This run uses the ASAP7 PDK with modified .lib files. The gates' delay, capacitance and power values were changed, so the results differ from those of the original ASAP7. The other PDK files (.lef, .gds, wire RC) are unchanged.

## config.mk

```make
export PLATFORM = asap7
export DESIGN_NAME = day1_instruction_sequencer
export DESIGN_NICKNAME = d
export VERILOG_FILES = /design/src/rtl/day1_instruction_sequencer.sv
export SDC_FILE = /design/constraint.sdc
export NUM_CORES = 1
export LEC_CHECK = 0
export BC_NLDM_LIB_FILES = /design/modified/asap7sc7p5t_AO_RVT_FF_nldm_211120.lib /design/modified/asap7sc7p5t_INVBUF_RVT_FF_nldm_220122.lib /design/modified/asap7sc7p5t_OA_RVT_FF_nldm_211120.lib /design/modified/asap7sc7p5t_SIMPLE_RVT_FF_nldm_211120.lib /design/modified/asap7sc7p5t_SEQ_RVT_FF_nldm_220123.lib
export BUFFER_PORTS_ARGS = -buffer_cell BUFx3_ASAP7_75t_R
export CAP_MARGIN = 25
export CELL_PAD_IN_SITES_DETAIL_PLACEMENT = 0
export CELL_PAD_IN_SITES_GLOBAL_PLACEMENT = 1
export CORE_ASPECT_RATIO = 1.5
export CORE_MARGIN = 1.5
export CORE_UTILIZATION = 40
export CORNER = BC
export DETAILED_ROUTE_END_ITERATION = 8
export PLACE_DENSITY = 0.86
export REMOVE_ABC_BUFFERS = 1
export SLEW_MARGIN = 20
export SYNTH_ARGS = -nofsm -noshare
export SYNTH_HDL_FRONTEND = slang
export SYNTH_SLANG_ARGS = --single-unit
```

## constraint.sdc

```tcl
# times in ps, capacitances in fF
create_clock -name clock -period 635 [get_ports clock]
set_input_delay 127 -clock clock [delete_from_list [all_inputs] [get_ports clock]]
set_output_delay 127 -clock clock [all_outputs]
set_load 3 [all_outputs]
```

## src/rtl/day1_instruction_sequencer.sv

```systemverilog
// Day-1 dial solver front end: parses "L68\n"-style ASCII lines into direction/count
// instructions, feeds the solver, then drains it and latches hits/passes.
// Optional DAY1_PARSE_ERR_EN adds a sticky parse_error output for unexpected bytes.
module day1_instruction_sequencer #(
  parameter int COUNT_WIDTH  = 16,
  parameter int RESULT_WIDTH = 32
) (
  input  logic                    clock,
  input  logic                    reset_n,
  input  logic                    start,
  input  logic [7:0]              in_data,
  input  logic                    in_valid,
  input  logic                    in_last,
  output logic                    in_ready,
  output logic                    solver_reset,
  output logic                    direction,
  output logic [COUNT_WIDTH-1:0]  count,
  output logic                    instruction_valid,
  input  logic                    instruction_ready,
  input  logic                    solver_busy,
  input  logic [RESULT_WIDTH-1:0] solver_hits,
  input  logic [RESULT_WIDTH-1:0] solver_passes,
  output logic [RESULT_WIDTH-1:0] lines_issued,
  output logic                    done,
`ifdef DAY1_PARSE_ERR_EN
  output logic                    parse_error,
`endif
  output logic [RESULT_WIDTH-1:0] final_hits,
  output logic [RESULT_WIDTH-1:0] final_passes
);

  typedef enum logic [2:0] {
    IDLE  = 3'd0,
    CLEAR = 3'd1,
    DIR   = 3'd2,
    NUM   = 3'd3,
    ISSUE = 3'd4,
    DRAIN = 3'd5,
    DONE  = 3'd6
  } state_t;

  localparam logic [COUNT_WIDTH-1:0] ACC_MAX = {COUNT_WIDTH{1'b1}};
  localparam logic [7:0] CH_L  = 8'h4C;
  localparam logic [7:0] CH_R  = 8'h52;
  localparam logic [7:0] CH_LF = 8'h0A;
  localparam logic [7:0] CH_CR = 8'h0D;
  localparam logic [7:0] CH_SP = 8'h20;
  localparam logic [7:0] CH_HT = 8'h09;
  localparam logic [7:0] CH_0  = 8'h30;
  localparam logic [7:0] CH_9  = 8'h39;

  state_t                  state_q, state_d;
  logic [COUNT_WIDTH-1:0]  acc_q, acc_d;
  logic                    dir_q, dir_d;
  logic                    last_q, last_d;
  logic [RESULT_WIDTH-1:0] lines_q, lines_d;
  logic                    done_q, done_d;
  logic [RESULT_WIDTH-1:0] fhits_q, fhits_d;
  logic [RESULT_WIDTH-1:0] fpasses_q, fpasses_d;
  logic                    in_ready_q, in_ready_d;
  logic                    sreset_q, sreset_d;
  logic                    ivalid_q, ivalid_d;
`ifdef DAY1_PARSE_ERR_EN
  logic                    perr_q, perr_d;
`endif

  logic                    byte_fire;
  logic                    is_digit, is_dir, is_eol, is_ws;
  logic [COUNT_WIDTH+3:0]  acc_ext, acc_wide;
  logic [COUNT_WIDTH-1:0]  acc_sat;

  assign byte_fire = in_valid & in_ready_q;
  assign is_digit  = (in_data >= CH_0) && (in_data <= CH_9);
  assign is_dir    = (in_data == CH_L) || (in_data == CH_R);
  assign is_eol    = (in_data == CH_LF) || (in_data == CH_CR);
  assign is_ws     = is_eol || (in_data == CH_SP) || (in_data == CH_HT);

  // acc*10 + digit computed 4 bits wider so overflow is visible before clamping
  assign acc_ext  = {4'b0000, acc_q};
  assign acc_wide = (acc_ext << 3) + (acc_ext << 1) + {{COUNT_WIDTH{1'b0}}, in_data[3:0]};
  assign acc_sat  = (acc_wide > {4'b0000, ACC_MAX}) ? ACC_MAX : acc_wide[COUNT_WIDTH-1:0];

  always_comb begin
    state_d   = state_q;
    acc_d     = acc_q;
    dir_d     = dir_q;
    last_d    = last_q;
    lines_d   = lines_q;
    done_d    = done_q;
    fhits_d   = fhits_q;
    fpasses_d = fpasses_q;
`ifdef DAY1_PARSE_ERR_EN
    perr_d    = perr_q;
`endif

    case (state_q)
      IDLE, DONE: begin
        if (start) begin
          state_d   = CLEAR;
          acc_d     = '0;
          dir_d     = 1'b0;
          last_d    = 1'b0;
          lines_d   = '0;
          done_d    = 1'b0;
          fhits_d   = '0;
          fpasses_d = '0;
`ifdef DAY1_PARSE_ERR_EN
          perr_d    = 1'b0;
`endif
        end
      end

      CLEAR: state_d = DIR;

      DIR: begin
        if (byte_fire) begin
          if (is_dir) begin
            dir_d = (in_data == CH_R);
            acc_d = '0;
            if (in_last) begin
              last_d  = 1'b1;
              state_d = ISSUE;
            end else begin
              state_d = NUM;
            end
          end else begin
`ifdef DAY1_PARSE_ERR_EN
            if (!is_ws) perr_d = 1'b1;
`endif
            if (in_last) begin
              last_d  = 1'b1;
              state_d = DRAIN;
            end
          end
        end
      end

      NUM: begin
        if (byte_fire) begin
          if (is_digit) begin
            acc_d = acc_sat;
          end
`ifdef DAY1_PARSE_ERR_EN
          else if (!is_ws) begin
            perr_d = 1'b1;
          end
`endif
          if (in_last) last_d = 1'b1;
          if (in_last || is_eol) state_d = ISSUE;
        end
      end

      ISSUE: begin
        if (ivalid_q && instruction_ready) begin
          lines_d = lines_q + RESULT_WIDTH'(1);
          state_d = last_q ? DRAIN : DIR;
        end
      end

      // Solver counters already reflect the last accepted instruction here
      DRAIN: begin
        if (!solver_busy && instruction_ready) begin
          fhits_d   = solver_hits;
          fpasses_d = solver_passes;
          done_d    = 1'b1;
          state_d   = DONE;
        end
      end

      default: state_d = IDLE;
    endcase
  end

  assign in_ready_d = (state_d == DIR) || (state_d == NUM);
  assign sreset_d   = (state_d == CLEAR);
  assign ivalid_d   = (state_d == ISSUE);

  always_ff @(posedge clock or negedge reset_n) begin
    if (!reset_n) begin
      state_q    <= IDLE;
      acc_q      <= '0;
      dir_q      <= 1'b0;
      last_q     <= 1'b0;
      lines_q    <= '0;
      done_q     <= 1'b0;
      fhits_q    <= '0;
      fpasses_q  <= '0;
      in_ready_q <= 1'b0;
      sreset_q   <= 1'b0;
      ivalid_q   <= 1'b0;
`ifdef DAY1_PARSE_ERR_EN
      perr_q     <= 1'b0;
`endif
    end else begin
      state_q    <= state_d;
      acc_q      <= acc_d;
      dir_q      <= dir_d;
      last_q     <= last_d;
      lines_q    <= lines_d;
      done_q     <= done_d;
      fhits_q    <= fhits_d;
      fpasses_q  <= fpasses_d;
      in_ready_q <= in_ready_d;
      sreset_q   <= sreset_d;
      ivalid_q   <= ivalid_d;
`ifdef DAY1_PARSE_ERR_EN
      perr_q     <= perr_d;
`endif
    end
  end

  assign in_ready          = in_ready_q;
  assign solver_reset      = sreset_q;
  assign direction         = dir_q;
  assign count             = acc_q;
  assign instruction_valid = ivalid_q;
  assign lines_issued      = lines_q;
  assign done              = done_q;
  assign final_hits        = fhits_q;
  assign final_passes      = fpasses_q;
`ifdef DAY1_PARSE_ERR_EN
  assign parse_error       = perr_q;
`endif

endmodule

```

## asap7_excerpts/config.mk

```make
# Some lines of asap7/config.mk
# The design's config.mk overrides what is set with ?=.
export DONT_USE_CELLS          = *x1p*_ASAP7* *xp*_ASAP7*
export DONT_USE_CELLS          += SDF* ICG*
export IO_PLACER_H             ?= M4
export IO_PLACER_V             ?= M5
export MIN_ROUTING_LAYER       ?= M2
export MIN_CLK_ROUTING_LAYER   ?= M4
export MAX_ROUTING_LAYER       ?= M7
```

## asap7_excerpts/tech.lef

```lef
# Some lines of asap7/lef/asap7_tech_1x_201209.lef
LAYER M2
  TYPE ROUTING ;
  DIRECTION HORIZONTAL ;
  WIDTH 0.018 ;
  PITCH 0.045 0.036 ;
END M2
LAYER M3
  TYPE ROUTING ;
  DIRECTION VERTICAL ;
  PITCH 0.036 ;
  WIDTH 0.018 ;
END M3
LAYER M4
  TYPE ROUTING ;
  DIRECTION HORIZONTAL ;
  PITCH 0.048 ;
  WIDTH 0.024 ;
END M4
LAYER M5
  TYPE ROUTING ;
  DIRECTION VERTICAL ;
  PITCH 0.048 ;
  WIDTH 0.024 ;
END M5
LAYER M6
  TYPE ROUTING ;
  DIRECTION HORIZONTAL ;
  PITCH 0.064 ;
  WIDTH 0.032 ;
END M6
LAYER M7
  TYPE ROUTING ;
  DIRECTION VERTICAL ;
  PITCH 0.064 ;
  WIDTH 0.032 ;
  TYPE ROUTING ;
  DIRECTION VERTICAL ;
END M7
# Some lines of asap7/lef/asap7sc7p5t_28_R_1x_220121a.lef
SITE asap7sc7p5t
  CLASS CORE ;
  SIZE 0.054 BY 0.270 ;
END asap7sc7p5t
```

## asap7_excerpts/setRC.tcl

```tcl
# Some lines of asap7/setRC.tcl
# kohm/um and fF/um, for estimates until the routed wires are extracted.
set_layer_rc -layer M2 -resistance 4.62311E-02 -capacitance 1.84542E-01
set_layer_rc -layer M3 -resistance 3.63251E-02 -capacitance 1.53955E-01
set_layer_rc -layer M4 -resistance 2.03083E-02 -capacitance 1.89434E-01
set_layer_rc -layer M5 -resistance 1.93005E-02 -capacitance 1.71593E-01
set_layer_rc -layer M6 -resistance 1.18619E-02 -capacitance 1.76146E-01
set_layer_rc -layer M7 -resistance 1.25311E-02 -capacitance 1.47030E-01
set_wire_rc -signal -resistance 3.23151E-02 -capacitance 1.73323E-01
set_wire_rc -clock -resistance 5.13971E-02 -capacitance 1.44549E-01
```

## asap7_excerpts/modified/cells.lib

```liberty
/* modified .lib: these are not the original PDK's values */
/* Excerpt of the modified library that the flow read. It holds, for a selection of cell families,
   the type with the most total area after synthesis of the first run. It also covers part of the
   worst setup path after synthesis of the first run. Some of that path's arcs have their delay
   table, with only the index points near the path's slews and loads. The other tables are samples,
   cut to their first index points. Units and nominal conditions, the same in each file, are given
   once. Everything else is left out. */
/* /design/modified/asap7sc7p5t_AO_RVT_FF_nldm_211120.lib (modified) */
library (asap7sc7p5t_AO_RVT_FF_nldm_211120) {
  delay_model : table_lookup;
  capacitive_load_unit (1,ff);
  leakage_power_unit : "1pW";
  time_unit : "1ps";
  voltage_unit : "1V";
  nom_voltage : 0.77;
  lu_table_template (delay_template_7x7_x1) {
    variable_1 : input_net_transition;
    variable_2 : total_output_net_capacitance;
  }
  power_lut_template (power_template_7x7_x1) {
    variable_1 : input_transition_time;
    variable_2 : total_output_net_capacitance;
  }
  cell (AO22x1_ASAP7_75t_R) {
    area : 0.13122;
    leakage_power () {
      value : 40.9702;
    }
    pin (Y) {
      direction : output;
      function : "(A1 * A2) + (B1 * B2)";
      timing () {
        related_pin : "A1";
        timing_sense : positive_unate;
        timing_type : combinational;
        cell_rise (delay_template_7x7_x1) {
          index_1 ("5, 10");
          index_2 ("0.72, 1.44, 2.88");
          values ( \
            "20.8408, 24.1734, 29.924", \
            "22.1322, 25.4604, 31.2109" \
          );
        }
      }
      internal_power () {
        related_pin : "B2";
        when : "(!A1 * !A2 * B1)";
        rise_power (power_template_7x7_x1) {
          index_1 ("5, 10");
          index_2 ("0.72, 1.44, 2.88");
          values ( \
            "0.0850954, 0.0885749, 0.0923501", \
            "0.0822081, 0.0854847, 0.0893054" \
          );
        }
      }
    }
    pin (A1) {
      direction : input;
      capacitance : 0.423423;
    }
    pin (A2) {
      direction : input;
      capacitance : 0.460115;
    }
    pin (B1) {
      direction : input;
      capacitance : 0.448276;
    }
    pin (B2) {
      direction : input;
      capacitance : 0.475452;
    }
  }
}
/* /design/modified/asap7sc7p5t_INVBUF_RVT_FF_nldm_220122.lib (modified) */
library (asap7sc7p5t_INVBUF_RVT_FF_nldm_211120) {
  lu_table_template (delay_template_7x7_x1) {
    variable_1 : input_net_transition;
    variable_2 : total_output_net_capacitance;
  }
  cell (BUFx2_ASAP7_75t_R) {
    area : 0.0729;
    leakage_power () {
      value : 60.885;
    }
    pin (Y) {
      direction : output;
      function : "A";
    }
    pin (A) {
      direction : input;
      capacitance : 0.427011;
    }
  }
  cell (BUFx3_ASAP7_75t_R) {
    area : 0.08748;
    pin (Y) {
      direction : output;
      function : "A";
      timing () {
        related_pin : "A";
        timing_sense : positive_unate;
        timing_type : combinational;
        cell_fall (delay_template_7x7_x1) {
          index_1 ("10, 20");
          index_2 ("2.88, 5.76");
          values ( \
            "28.0295, 32.9609", \
            "33.636, 38.5767" \
          );
        }
      }
    }
    pin (A) {
      direction : input;
      capacitance : 0.5132;
    }
  }
  cell (INVx1_ASAP7_75t_R) {
    area : 0.04374;
    leakage_power () {
      value : 33.5947;
    }
    pin (Y) {
      direction : output;
      function : "!A";
      timing () {
        related_pin : "A";
        timing_sense : negative_unate;
        timing_type : combinational;
        cell_rise (delay_template_7x7_x1) {
          index_1 ("5, 10, 20");
          index_2 ("0.72, 1.44, 2.88");
          values ( \
            "6.69248, 9.2372, 14.2202", \
            "8.59699, 11.4041, 16.3647", \
            "11.2922, 15.021, 20.8966" \
          );
        }
      }
    }
    pin (A) {
      direction : input;
      capacitance : 0.512787;
    }
  }
}
/* /design/modified/asap7sc7p5t_OA_RVT_FF_nldm_211120.lib (modified) */
library (asap7sc7p5t_OA_RVT_FF_nldm_211120) {
  lu_table_template (delay_template_7x7_x1) {
    variable_1 : input_net_transition;
    variable_2 : total_output_net_capacitance;
  }
  cell (OAI21x1_ASAP7_75t_R) {
    area : 0.11664;
    leakage_power () {
      value : 68.6809;
    }
    pin (Y) {
      direction : output;
      function : "(!A1 * !A2) + (!B)";
      timing () {
        related_pin : "A1";
        timing_sense : negative_unate;
        timing_type : combinational;
        cell_rise (delay_template_7x7_x1) {
          index_1 ("5, 10, 20");
          index_2 ("0.72, 1.44");
          values ( \
            "12.5035, 15.6457", \
            "14.9724, 18.0653", \
            "19.0927, 22.9182" \
          );
        }
      }
    }
    pin (A1) {
      direction : input;
      capacitance : 1.2516;
    }
    pin (A2) {
      direction : input;
      capacitance : 1.08971;
    }
    pin (B) {
      direction : input;
      capacitance : 1.39268;
    }
  }
}
/* /design/modified/asap7sc7p5t_SIMPLE_RVT_FF_nldm_211120.lib (modified) */
library (asap7sc7p5t_SIMPLE_RVT_FF_nldm_250407) {
  lu_table_template (delay_template_7x7) {
    variable_1 : input_net_transition;
    variable_2 : total_output_net_capacitance;
  }
  power_lut_template (power_template_7x7) {
    variable_1 : input_transition_time;
    variable_2 : total_output_net_capacitance;
  }
  cell (AND2x4_ASAP7_75t_R) {
    area : 0.1458;
    pin (Y) {
      direction : output;
      function : "(A * B)";
      timing () {
        related_pin : "B";
        timing_sense : positive_unate;
        timing_type : combinational;
        cell_rise (delay_template_7x7) {
          index_1 ("5, 10");
          index_2 ("2.88, 5.76");
          values ( \
            "22.3382, 26.3069", \
            "24.655, 28.6175" \
          );
        }
      }
    }
    pin (A) {
      direction : input;
      capacitance : 0.902632;
    }
    pin (B) {
      direction : input;
      capacitance : 0.86984;
    }
  }
  cell (AND3x1_ASAP7_75t_R) {
    area : 0.08748;
    cell_leakage_power : 47.0721;
    leakage_power () {
      value : 47.0721;
    }
    pin (Y) {
      direction : output;
      function : "(A * B * C)";
    }
    pin (A) {
      direction : input;
      capacitance : 0.522658;
    }
    pin (B) {
      direction : input;
      capacitance : 0.489958;
    }
    pin (C) {
      direction : input;
      capacitance : 0.516334;
    }
  }
  cell (MAJx2_ASAP7_75t_R) {
    area : 0.13122;
    cell_leakage_power : 71.4868;
    leakage_power () {
      value : 71.4868;
    }
    pin (Y) {
      direction : output;
      function : "(A * B) + (A * C) + (B * C)";
      timing () {
        related_pin : "A";
        timing_sense : positive_unate;
        timing_type : combinational;
        cell_rise (delay_template_7x7) {
          index_1 ("5, 10");
          index_2 ("1.44, 2.88, 5.76");
          values ( \
            "19.2577, 22.2371, 27.334", \
            "20.9314, 23.9062, 28.9907" \
          );
        }
      }
    }
    pin (A) {
      direction : input;
      capacitance : 0.679892;
    }
    pin (B) {
      direction : input;
      capacitance : 1.28822;
    }
    pin (C) {
      direction : input;
      capacitance : 1.10937;
    }
  }
  cell (NAND2x1_ASAP7_75t_R) {
    area : 0.08748;
    cell_leakage_power : 51.116;
    leakage_power () {
      value : 51.116;
    }
    pin (Y) {
      direction : output;
      function : "(!A) + (!B)";
      timing () {
        related_pin : "A";
        timing_sense : negative_unate;
        timing_type : combinational;
        cell_rise (delay_template_7x7) {
          index_1 ("5, 10, 20");
          index_2 ("0.72, 1.44, 2.88");
          values ( \
            "9.69368, 12.1965, 17.0616", \
            "11.7425, 14.2603, 19.1585", \
            "15.3679, 18.3636, 23.455" \
          );
        }
      }
    }
    pin (A) {
      direction : input;
      capacitance : 0.917133;
    }
    pin (B) {
      direction : input;
      capacitance : 0.918467;
    }
  }
  cell (NOR2x1_ASAP7_75t_R) {
    area : 0.08748;
    cell_leakage_power : 21.5603;
    leakage_power () {
      value : 21.5603;
    }
    pin (Y) {
      direction : output;
      function : "(!A * !B)";
      timing () {
        related_pin : "A";
        timing_sense : negative_unate;
        timing_type : combinational;
        cell_rise (delay_template_7x7) {
          index_1 ("5, 10, 20");
          index_2 ("0.72, 1.44");
          values ( \
            "12.8365, 16.4104", \
            "15.1422, 18.8302", \
            "18.1127, 22.5098" \
          );
        }
      }
    }
    pin (A) {
      direction : input;
      capacitance : 0.849763;
    }
    pin (B) {
      direction : input;
      capacitance : 0.861268;
    }
  }
  cell (OR3x1_ASAP7_75t_R) {
    area : 0.08748;
    cell_leakage_power : 50.2366;
    leakage_power () {
      value : 50.2366;
    }
    pin (Y) {
      direction : output;
      function : "(A) + (B) + (C)";
    }
    pin (A) {
      direction : input;
      capacitance : 0.549104;
    }
    pin (B) {
      direction : input;
      capacitance : 0.515077;
    }
    pin (C) {
      direction : input;
      capacitance : 0.542865;
    }
  }
  cell (OR4x1_ASAP7_75t_R) {
    area : 0.10206;
    pin (Y) {
      direction : output;
      function : "(A) + (B) + (C) + (D)";
      timing () {
        related_pin : "D";
        timing_sense : positive_unate;
        timing_type : combinational;
        cell_fall (delay_template_7x7) {
          index_1 ("20, 40, 80");
          index_2 ("0.72, 1.44");
          values ( \
            "55.0016, 60.711", \
            "59.7073, 65.5378", \
            "66.4516, 72.4369" \
          );
        }
      }
    }
    pin (A) {
      direction : input;
      capacitance : 0.551821;
    }
    pin (B) {
      direction : input;
      capacitance : 0.515462;
    }
    pin (C) {
      direction : input;
      capacitance : 0.514361;
    }
    pin (D) {
      direction : input;
      capacitance : 0.529572;
    }
  }
  cell (OR5x1_ASAP7_75t_R) {
    area : 0.11664;
    pin (Y) {
      direction : output;
      function : "(A) + (B) + (C) + (D) + (E)";
      timing () {
        related_pin : "E";
        timing_sense : positive_unate;
        timing_type : combinational;
        cell_fall (delay_template_7x7) {
          index_1 ("20, 40");
          index_2 ("1.44, 2.88");
          values ( \
            "73.1966, 83.4041", \
            "77.9338, 88.1518" \
          );
        }
      }
    }
    pin (A) {
      direction : input;
      capacitance : 0.476566;
    }
    pin (B) {
      direction : input;
      capacitance : 0.438882;
    }
    pin (C) {
      direction : input;
      capacitance : 0.437198;
    }
    pin (D) {
      direction : input;
      capacitance : 0.437539;
    }
    pin (E) {
      direction : input;
      capacitance : 0.471785;
    }
  }
  cell (TIEHIx1_ASAP7_75t_R) {
    area : 0.04374;
    cell_leakage_power : 0.812955;
    leakage_power () {
      value : 0.812955;
    }
    pin (H) {
      direction : output;
      function : "1";
    }
  }
  cell (XNOR2x2_ASAP7_75t_R) {
    area : 0.16038;
    cell_leakage_power : 83.3571;
    leakage_power () {
      value : 83.3571;
    }
    pin (Y) {
      direction : output;
      function : "(A * B) + (!A * !B)";
      timing () {
        related_pin : "B";
        timing_sense : non_unate;
        timing_type : combinational;
        cell_rise (delay_template_7x7) {
          index_1 ("20, 40, 80");
          index_2 ("1.44, 2.88");
          values ( \
            "27.7958, 30.3776", \
            "31.9018, 34.4861", \
            "37.8311, 40.4288" \
          );
        }
      }
      internal_power () {
        related_pin : "B";
        rise_power (power_template_7x7) {
          index_1 ("5, 10");
          index_2 ("1.44, 2.88");
          values ( \
            "1.44782, 1.47067", \
            "1.43399, 1.45547" \
          );
        }
      }
    }
    pin (A) {
      direction : input;
      capacitance : 1.04977;
    }
    pin (B) {
      direction : input;
      capacitance : 0.98391;
    }
  }
}
/* /design/modified/asap7sc7p5t_SEQ_RVT_FF_nldm_220123.lib (modified) */
library (asap7sc7p5t_SEQ_RVT_FF_nldm_220123) {
  lu_table_template (delay_template_7x7) {
    variable_1 : input_net_transition;
    variable_2 : total_output_net_capacitance;
  }
  power_lut_template (passive_power_template_7x1) {
    variable_1 : input_transition_time;
  }
  cell (DFFASRHQNx1_ASAP7_75t_R) {
    area : 0.37908;
    leakage_power () {
      value : 163.977;
    }
    pin (QN) {
      direction : output;
      function : "IQN";
      timing () {
        related_pin : "CLK";
        timing_sense : non_unate;
        timing_type : rising_edge;
        cell_fall (delay_template_7x7) {
          index_1 ("5, 10");
          index_2 ("1.44, 2.88");
          values ( \
            "72.3889, 83.6943", \
            "75.1404, 86.4472" \
          );
        }
      }
    }
    pin (CLK) {
      direction : input;
      capacitance : 0.523278;
      internal_power () {
        when : "(!D * !RESETN * !SETN * !QN)";
        rise_power (passive_power_template_7x1) {
          index_1 ("5, 10, 20");
          values ( \
            "0.22077, 0.217576, 0.214482" \
          );
        }
      }
    }
    pin (D) {
      direction : input;
      capacitance : 0.648366;
    }
    pin (RESETN) {
      direction : input;
      capacitance : 0.835025;
    }
    pin (SETN) {
      direction : input;
      capacitance : 1.21104;
    }
    ff (IQN,IQNN) {
      clear : "!SETN";
      clocked_on : "CLK";
      next_state : "!D";
      preset : "!RESETN";
    }
  }
}
```

# results with the modified .lib
**After elaboration in Yosys (flattened, before gate mapping)**

Cells that the tools add are included.

- Input bits: 79
- Flip-flop bits (word level): 121
- Word-level logic and storage cells: 95

- Multiplexer cells: 34
- Magnitude comparators: 3
- Reduce and logical (&&, ||, !) cells: 20
- Bitwise gates (word level): 1
- Equality and inequality tests: 23
- $add $sub $neg: 3

Operators by type and width:

| operator | number |
|---|---|
| case mux 32 bit (2 select lines) | 3 |
| two-way mux 32 bit | 4 |
| two-way mux 16 bit | 6 |
| case mux 16 bit (3 select lines) | 1 |
| adder 32 x 1 -> 32 bit, second input constant | 1 |
| two-way mux 3 bit | 10 |
| adder 19 x 17 -> 20 bit | 1 |
| adder 20 x 4 -> 20 bit | 1 |
| > comparator 20 x 16 -> 1 bit, second input constant | 1 |
| case mux 3 bit (6 select lines) | 1 |
| == test 8 x 4 -> 1 bit, second input constant | 2 |
| == test 8 x 7 -> 1 bit, second input constant | 2 |
| inequality test 2 bit, second input constant | 7 |
| == test 3 x 2 -> 1 bit, second input constant | 4 |
| == test 3 bit, second input constant | 4 |
| >= comparator 8 x 6 -> 1 bit, second input constant | 1 |
| <= comparator 8 x 6 -> 1 bit, second input constant | 1 |
| AND reduction 4 bit | 2 |
| == test 3 x 1 -> 1 bit, second input constant | 2 |
| two-way mux 1 bit | 6 |
| case mux 1 bit (2 select lines) | 3 |
| AND reduction 3 bit | 2 |
| AND reduction 6 bit | 1 |
| nonzero test 2 bit | 3 |
| other kinds (8) | 15 |

**Logic depth before layout (Yosys ltp)**

Gate-level depths: netlist of the first run.

- Depth after elaboration: 8
- Mapped depth: 14

**Worst setup path before layout of the first run**

OpenSTA, ideal clock, no wires.

- Path kind: flip-flop to flip-flop
- Start point: register lines_q[2], in the netlist lines_issued[2]
- End point: register lines_q[31], in the netlist lines_issued[31]
- Cell stages (with the launch flop): 11
- Arrival time: 616.4 ps
- Buffers on the path: 1
- Path slack: -8.0 ps
- Data required time: 608.4 ps
- Setup time: 26.6 ps
- Cells stage by stage: DFFASRHQNx1 -> OR4x1 -> OR3x1 -> OR4x1 -> BUFx3 -> OR5x1 -> OR3x2 -> OR3x1 -> OR4x1 -> XNOR2x2 -> AND2x4

- Word-level cells in the longest chain between the ends: 3

Ends and longest elaborated chain:

| what | RTL line | source |
|---|---|---|
| start, declared | 56 | `logic [RESULT_WIDTH-1:0] lines_q, lines_d;` |
| start signal, assigned | 199 | `lines_q <= lines_d;` |
| adder 32 x 1 -> 32 bit | 155 | `lines_d = lines_q + RESULT_WIDTH'(1);` |
| two-way mux 32 bit | 154 | `if (ivalid_q && instruction_ready) begin` |
| case mux 32 bit (2 select lines) | 96 | `case (state_q)` |

Every way passes these cells. The select of a mux whose other input is x is not followed.
A chain may end at the register's enable or synchronous reset.

**Final worst setup path of the first run**

- Start point: register lines_q[3], in the netlist lines_issued[3]
- End point: register lines_q[31], in the netlist lines_issued[31]

Same word-level chain as after synthesis.

**The excerpt's cells in the synthesized netlist of the first run**

Instances and area:

| library cell | number | area (µm²) |
|---|---|---|
| DFFASRHQNx1 | 121 | 45.869 |
| AO22x1 | 69 | 9.054 |
| XNOR2x2 | 39 | 6.255 |
| INVx1 | 141 | 6.167 |
| BUFx2 | 51 | 3.718 |
| AND3x1 | 42 | 3.674 |
| OR3x1 | 34 | 2.974 |
| OAI21x1 | 24 | 2.799 |
| NAND2x1 | 27 | 2.362 |
| OR4x1 | 20 | 2.041 |
| NOR2x1 | 22 | 1.925 |
| MAJx2 | 7 | 0.919 |
| OR5x1 | 6 | 0.700 |
| AND2x4 | 1 | 0.146 |
| BUFx3 | 1 | 0.087 |
| TIEHIx1 | 1 | 0.044 |
| other types (24) | 186 | 21.418 |
| total | 792 | 110.152 |

**Worst setup path after synthesis of the first run, arc by arc**

OpenSTA, ideal clock, no wires.

- Path kind: flip-flop to flip-flop
- Clock arrival at the launching flip-flop: 0.0 ps

Arcs:

| library cell | pins | edges | input slew (ps) | fanout | load capacitance (fF) | cell delay (ps) | arrival at the output (ps) |
|---|---|---|---|---|---|---|---|
| DFFASRHQNx1 | CLK -> QN | rise -> fall | 0.0 | 4 | 2.40 | 77.2 | 77.2 |
| OR4x1 | C -> Y | fall -> fall | 43.4 | 3 | 1.57 | 68.2 | 145.3 |
| OR3x1 | C -> Y | fall -> fall | 29.5 | 5 | 2.89 | 60.4 | 205.7 |
| OR4x1 | C -> Y | fall -> fall | 39.2 | 1 | 0.51 | 58.7 | 264.5 |
| BUFx3 | A -> Y | fall -> fall | 19.2 | 7 | 5.01 | 36.9 | 301.3 |
| OR5x1 | E -> Y | fall -> fall | 21.5 | 3 | 2.52 | 81.2 | 382.6 |
| OR3x2 | C -> Y | fall -> fall | 42.0 | 4 | 3.12 | 66.5 | 449.1 |
| OR3x1 | B -> Y | fall -> fall | 30.6 | 4 | 2.41 | 59.1 | 508.2 |
| OR4x1 | D -> Y | fall -> fall | 34.8 | 1 | 0.89 | 59.9 | 568.0 |
| XNOR2x2 | B -> Y | fall -> rise | 22.9 | 1 | 0.87 | 27.4 | 595.4 |
| AND2x4 | B -> Y | rise -> rise | 8.8 | 1 | 0.65 | 21.0 | 616.4 |

- Arrival time: 616.4 ps
- Data required time: 608.4 ps
- Path slack: -8.0 ps

# results with the modified .lib
==> flow_summary_export.csv, run 1 <==
group,metric,value,unit
outcome,run_status,"complete, no violations",
timing,worstMarginPinSlew,241,ps
clocking,cts_tree,"built",
logic_synthesis,yosys.cell_types.count,40,
clocking,cts_hold_buf,0,
floorplanning,die_h,23.3,um
timing,finalSetupViolCount,0,
critical_path,cpMostUsedCell,"OR4x1",
timing,finalHoldViolCount,0,
flow_run,drv_cap,0,
timing,slew_violations,0,
grt,overflow,0,
critical_path,path_cells,"OR4x1 -> OR3x1 -> OR4x1 -> OR5x1 -> OR3x2 -> OR3x1 -> OR4x1 -> XNOR2x2 -> AND2x4",
timing,hold_ws,20.5,ps
route,drcViolationCount,0,
layout,drive_gt1_frac,0.365,
floorplanning,fp.dieW,16.5,um
timing,skew,5.82,ps
critical_path,start_kind,"register",
power,total_power,0.697,mW
timing,fmax,1620,MHz
placement,gp_congestion,0.574,
route,via_per_inst,6.77,
critical_path,crit_arrival,704,ps
clocking,clock_sinks,121,
critical_path,cpMaxStageDelayCell,"DFFASRHQNx1",
critical_path,crit_family,"simple AND/OR/NAND/NOR gates",
clocking,htreeDepth,4,
power,switchingPower,0.335,mW
power,intPower,0.362,mW
logic_synthesis,ys_seq_area_frac,0.416,
grt,grt_max_degree,66,
floorplanning,core_area,270,um2
clocking,clk_latency,109,ps
layout,area_growth,28.3,%
layout,layoutNonFillerInstCount,1261,
clocking,clock_path_buffers,2,
critical_path,worstPathRequired,722,ps
layout,final_nets,1181,
power,p_clk_frac,0.332,
grt,grt.total_usage,0.0826,
timing,period_share,0.972,
route,routed_wl,2670,um
grt,grt_pass1_wl,4110,um
timing,rsz0062_at_grt,"no",
placement,dp.cells,1229,
logic_synthesis,syn-instance-count,792,
layout,fin_area,141,um2
floorplanning,rows,74,
critical_path,crit_path_end_kind,"register",
clocking,cts_buffers,17,
clocking,cts_resized,0,
logic_synthesis,avgSynthCellArea,0.139,um2
grt,grt_pass1_vias,7665,
floorplanning,initial_utilization,0.408,
route,vias,8541,
placement,port_buffers,195,
clocking,clkTransAtPathRegs,22,ps
logic_synthesis,synthesis.area,110,um2
timing,timing.final.crit_period,617,ps
power,swShare,0.480,
power,p_leak,56.0,nW
power,ir_worst_vdd,1590,uV
route,drtIter0Drc,214,
logic_synthesis,ys_ff_latch,121,
clocking,clockRootBuffer,"BUFx4",
placement,dpl-instance-area,135,um2
clocking,cts_setup_buffers,0,
placement,dp_hpwl,2070,um
timing,slew_headroom,0.248,
power,power_frac_comb,0.415,
power,powerDensity,4930,nW/um2
route,routedWlPerCell,2.11,um
floorplanning,io-pin-count,196,
critical_path,critical_path_class,"register to register",
logic_synthesis,yosys_warnings,1,
route,dr.pass1.iters,4,
critical_path,crit_path_max_incr_delay,86,ps
layout,antenna_cells,0,
power,p_seq_frac,0.253,
critical_path,critPathBufInv,0,
critical_path,worstPathMaxFanout,5,
route,detail-route-antenna-nets,0,
floorplanning,die-area,386,um2
hold_path,hold_path.class,"input pin to asynchronous set/reset pin",
==> stage by stage <==
| stage | util | worst slack, ps | TNS (ps) |
|---|---|---|---|
| 5_1_grt | 0.524 | 1.43 | 0 |
| 6_report | 0.524 | 17.7 | 0 |
| 2_1_floorplan | - | -8.70 | -8.70 |
| 3_5_place_dp | 0.502 | 4.37 | 0 |
| 4_1_cts | 0.524 | 16.4 | 0 |
| 3_3_place_gp | 0.502 | 16.2 | 0 |
==> final timing paths <==
check,start,end,slack (ps),depth (start not counted)
worst min-delay path,reset_n,final_hits[20]$_DFFE_PN0P_,21,1
worst min register to register,direction$_DFFE_PN0P_,direction$_DFFE_PN0P_,76,2
max in group asynchronous,reset_n,final_hits[12]$_DFFE_PN0P_,442,2
worst max register to register,lines_issued[3]$_DFFE_PN0P_,lines_issued[31]$_DFFE_PN0P_,18,9
min in group clock,solver_hits[22],final_hits[22]$_DFFE_PN0P_,27,2
worst max-delay path,lines_issued[3]$_DFFE_PN0P_,lines_issued[31]$_DFFE_PN0P_,18,9
==> area by class of cell <==
class,instances,area [um2]
clock buffer,17,3.37
clock inverter,15,2.55
fill,1405,128
inverter,142,6.23
multi-input combinational,476,54.2
sequential,121,45.9
tap,148,4.32
tie,121,5.29
timing repair buffer,221,19.5
==> power groups by stage <==
stage | clock network, mW | registers, mW | logic (mW)
2_1_floorplan | 0 | 0.181 | 0.199
3_3_place_gp | 0 | 0.180 | 0.288
3_5_place_dp | 0 | 0.181 | 0.289
5_1_grt | 0.246 | 0.179 | 0.306
6_report | 0.232 | 0.176 | 0.289
4_1_cts | 0.236 | 0.177 | 0.290
==> cell families (layout without fill, tap and decap cells) <==
kind of cell    Yosys count  in the layout  share of synthesized area
fa+ha+maj                 9              9                     0.0120
flops                   121            121                      0.416
other cells               1            121                   0.000397
compound gates          197            197                      0.221
buf+inv                 194            395                     0.0911
xor+xnor                 54             54                     0.0786
simple gates            216            216                      0.180
==> cell usage in the layout (no fill, tap or decap), types with 6 or more instances in the layout <==
cell type | synthesis | layout
NAND2x1 | 27 | 27
AND4x1 | 7 | 6
AO22x1 | 69 | 69
AO21x1 | 33 | 33
OAI21x1 | 24 | 24
BUFx10 | 0 | 16
AND3x1 | 42 | 42
OR3x1 | 34 | 34
OA21x2 | 20 | 20
INVx1 | 141 | 141
AND2x2 | 35 | 35
OR2x2 | 16 | 16
NOR2x1 | 22 | 22
BUFx3 | 1 | 218
AOI21x1 | 6 | 6
TIEHIx1 | 1 | 121
OA211x2 | 9 | 9
AO221x1 | 19 | 19
XOR2x2 | 15 | 15
OR4x1 | 20 | 20
XNOR2x2 | 39 | 39
MAJx2 | 7 | 7
DFFASRHQNx1 | 121 | 121
OR5x1 | 6 | 6
==> layer usage <==
layer,track usage,vias up,wire length [um]
M7,0,-,0
M6,0,0,0
M5,0.0203,0,61
M4,0.0270,71,252
M3,0.164,499,1300
M2,0.192,4791,1050
M1,-,3180,-
==> state kept, by name (all words and copies together) (netlist names) <==
name,count
count,16
final_passes,32
lines_issued,32
solver_reset,1
last_q,1
instruction_valid,1
state_q,3
in_ready,1
done,1
direction,1
final_hits,32
==> Yosys cell counts <==
master,n,area share
NOR3x1,3,0.0044
BUFx3,1,0.00079
AND2x2,35,0.028
OA21x2,20,0.019
BUFx2,51,0.034
INVx1,141,0.056
OR5x1,6,0.0064
XNOR2x2,39,0.057
NOR2x1,22,0.017
MAJx2,7,0.0083
NAND3x1,1,0.0015
NAND2x1,27,0.021
OR3x2,1,0.00093
OA31x2,2,0.0040
AO32x1,1,0.0011
AO222x2,1,0.0016
AO21x1,33,0.026
INVx2,1,0.00053
OR3x1,34,0.027
OR2x2,16,0.013
XOR2x2,15,0.022
AND4x1,7,0.0065
FAx1,2,0.0037
AOI22x1,3,0.0040
AO22x1,69,0.082
OR4x1,20,0.019
OAI21x1,24,0.025
OA211x2,9,0.0095
AO31x2,1,0.0021
AO221x1,19,0.025
AND5x1,1,0.0011
AO211x2,2,0.0042
AND3x1,42,0.033
AOI21x1,6,0.0064
DFFASRHQNx1,121,0.42
AOI211x1,4,0.0064
TIEHIx1,1,0.00040
OA22x2,2,0.0026
AND2x4,1,0.0013
AOI221x1,1,0.0019
(Power assumes the default switching activity.)
==> run 2, diff against run 1 <==
Settings changed: CTS_BUF_LIST set to BUFx16f_ASAP7_75t_R.
# results with the modified .lib
==> flow_summary_export.csv, run 2 (synthesized netlist as in run 1, its figures left out) <==
group,metric,value,unit
outcome,run_status,"complete, no violations",
power,swShare,0.455,
route,detail-route-antenna-nets,0,
timing,finalSetupViolCount,0,
route,drcViolationCount,0,
critical_path,crit_path_max_incr_delay,84,ps
grt,grt.total_usage,0.0831,
clocking,clkTransAtPathRegs,17,ps
grt,grt_pass1_vias,7697,
route,dr_wl_m4,264,um
placement,dp.cells,1229,
critical_path,critical_path_class,"register to register",
layout,drive_gt1_frac,0.365,
layout,area_growth,30.2,%
timing,slew_violations,0,
layout,antenna_cells,0,
critical_path,cpMostUsedCell,"OR4x1",
critical_path,start_kind,"register",
power,switchingPower,0.348,mW
grt,grt_pass1_wl,4130,um
route,routed_wl,2670,um
critical_path,worstPathRequired,691,ps
clocking,cts_hold_buf,0,
timing,fmax,1620,MHz
critical_path,reg2reg_slack,17,ps
floorplanning,fp.dieW,16.5,um
floorplanning,initial_utilization,0.408,
power,intPower,0.418,mW
grt,grt_max_degree,66,
timing,skew,6.31,ps
layout,layout_common_cells,"BUFx3 (218), INVx1 (141), DFFASRHQNx1 (121), TIEHIx1 (121), AO22x1 (69)",
route,drt-m2-wl,1050,um
timing,period_share,0.973,
floorplanning,io-pin-count,196,
clocking,clock_sinks,121,
route,via_per_inst,6.78,
grt,overflow,0,
layout,nFillCells,1402,
critical_path,critPathBufInv,0,
clocking,cts_resized,0,
power,p_leak,57.6,nW
floorplanning,core_area,270,um2
clocking,htreeDepth,4,
timing,rsz0062_at_grt,"no",
clocking,clk_latency,81,ps
power,p_clk_frac,0.392,
flow_run,drv_cap,0,
layout,mostFrequentLayoutCell,"BUFx3",
placement,port_buffers,195,
floorplanning,rows,74,
critical_path,cpMaxStageDelayCell,"DFFASRHQNx1",
hold_path,hold_path.class,"input pin to asynchronous set/reset pin",
clocking,cts_buffers,17,
placement,dp_hpwl,2070,um
critical_path,crit_path_end_kind,"register",
floorplanning,die_h,23.3,um
route,drtIter0Drc,203,
power,powerDensity,5340,nW/um2
timing,finalHoldViolCount,0,
critical_path,crit_family,"simple AND/OR/NAND/NOR gates",
timing,timing.final.crit_period,618,ps
route,routedWlPerCell,2.12,um
placement,gp_congestion,0.574,
critical_path,worstPathMaxFanout,5,
layout,layoutNonFillerInstCount,1261,
power,p_seq_frac,0.231,
route,vias,8554,
clocking,cts_tree,"built",
timing,slew_headroom,0.214,
power,power_frac_comb,0.377,
critical_path,crit_arrival,674,ps
critical_path,path_cells,"OR4x1 -> OR3x1 -> OR4x1 -> OR5x1 -> OR3x2 -> OR3x1 -> OR4x1 -> XNOR2x2 -> AND2x4",
timing,worstMarginPinSlew,252,ps
route,dr.pass1.iters,4,
clocking,cts_setup_buffers,0,
floorplanning,die-area,386,um2
clocking,clock_path_buffers,2,
clocking,clockRootBuffer,"BUFx16f",
route,dr_wl_m3,1300,um
timing,fin_tns_setup,0,ps
power,ir_worst_vdd,2800,uV
layout,final_nets,1181,
-- run 2: worst paths after layout --
check | startpoint | to | cells after the start
setup reg to reg | lines_issued[3]$_DFFE_PN0P_ | lines_issued[31]$_DFFE_PN0P_ | 9
max in group asynchronous | reset_n | final_passes[6]$_DFFE_PN0P_ | 2
min in group clock | solver_hits[22] | final_hits[22]$_DFFE_PN0P_ | 2
hold / removal | reset_n | final_hits[20]$_DFFE_PN0P_ | 1
hold reg to reg | direction$_DFFE_PN0P_ | direction$_DFFE_PN0P_ | 2
setup / recovery | lines_issued[3]$_DFFE_PN0P_ | lines_issued[31]$_DFFE_PN0P_ | 9
-- run 2: area by class of cell --
cell class	count	area, um2	share of cell area
flip-flops and latches	121	45.9	0.320
multi-input cells	476	54.2	0.378
clock buffers	17	5.45	0.0380
tie cells	121	5.29	0.0369
inverters	142	6.23	0.0434
repair buffers	221	19.5	0.136
clock inverters	15	2.55	0.0178
well taps	148	4.32	0.0301
-- run 2: per-stage QoR --
stage / power [mW] / setup slack (ps) / hold slack, ps / utilization / cell area, um2
global placement: 0.469 / 16.2 / 75.9 / 0.502 / 135
finish: 0.766 / 16.9 / 50.7 / 0.532 / 143
detailed placement: 0.470 / 4.37 / 75.8 / 0.502 / 135
global route: 0.802 / 2.80 / 53.1 / 0.532 / 143
CTS: 0.773 / 16.9 / 53.4 / 0.532 / 143
floorplan: 0.381 / -8.70 / 76.5 / - / 112
-- run 2: metal layers --
layer | global-route usage | part of all wire | vias up
M1 | - | - | 3180
M2 | 0.192 | 0.39 | 4766
M3 | 0.166 | 0.49 | 531
M4 | 0.0276 | 0.099 | 77
M5 | 0.0203 | 0.024 | 0
M6 | 0 | 0 | 0
M7 | 0 | 0 | -
-- run 2: power groups by stage --
| stage | Combinational [mW] | Clock (mW) | Sequential (mW) |
|---|---|---|---|
| global route | 0.306 | 0.317 | 0.179 |
| CTS | 0.290 | 0.305 | 0.177 |
| finish | 0.289 | 0.300 | 0.177 |
| floorplan | 0.199 | 0 | 0.181 |
| detailed placement | 0.289 | 0 | 0.181 |
| global placement | 0.288 | 0 | 0.180 |
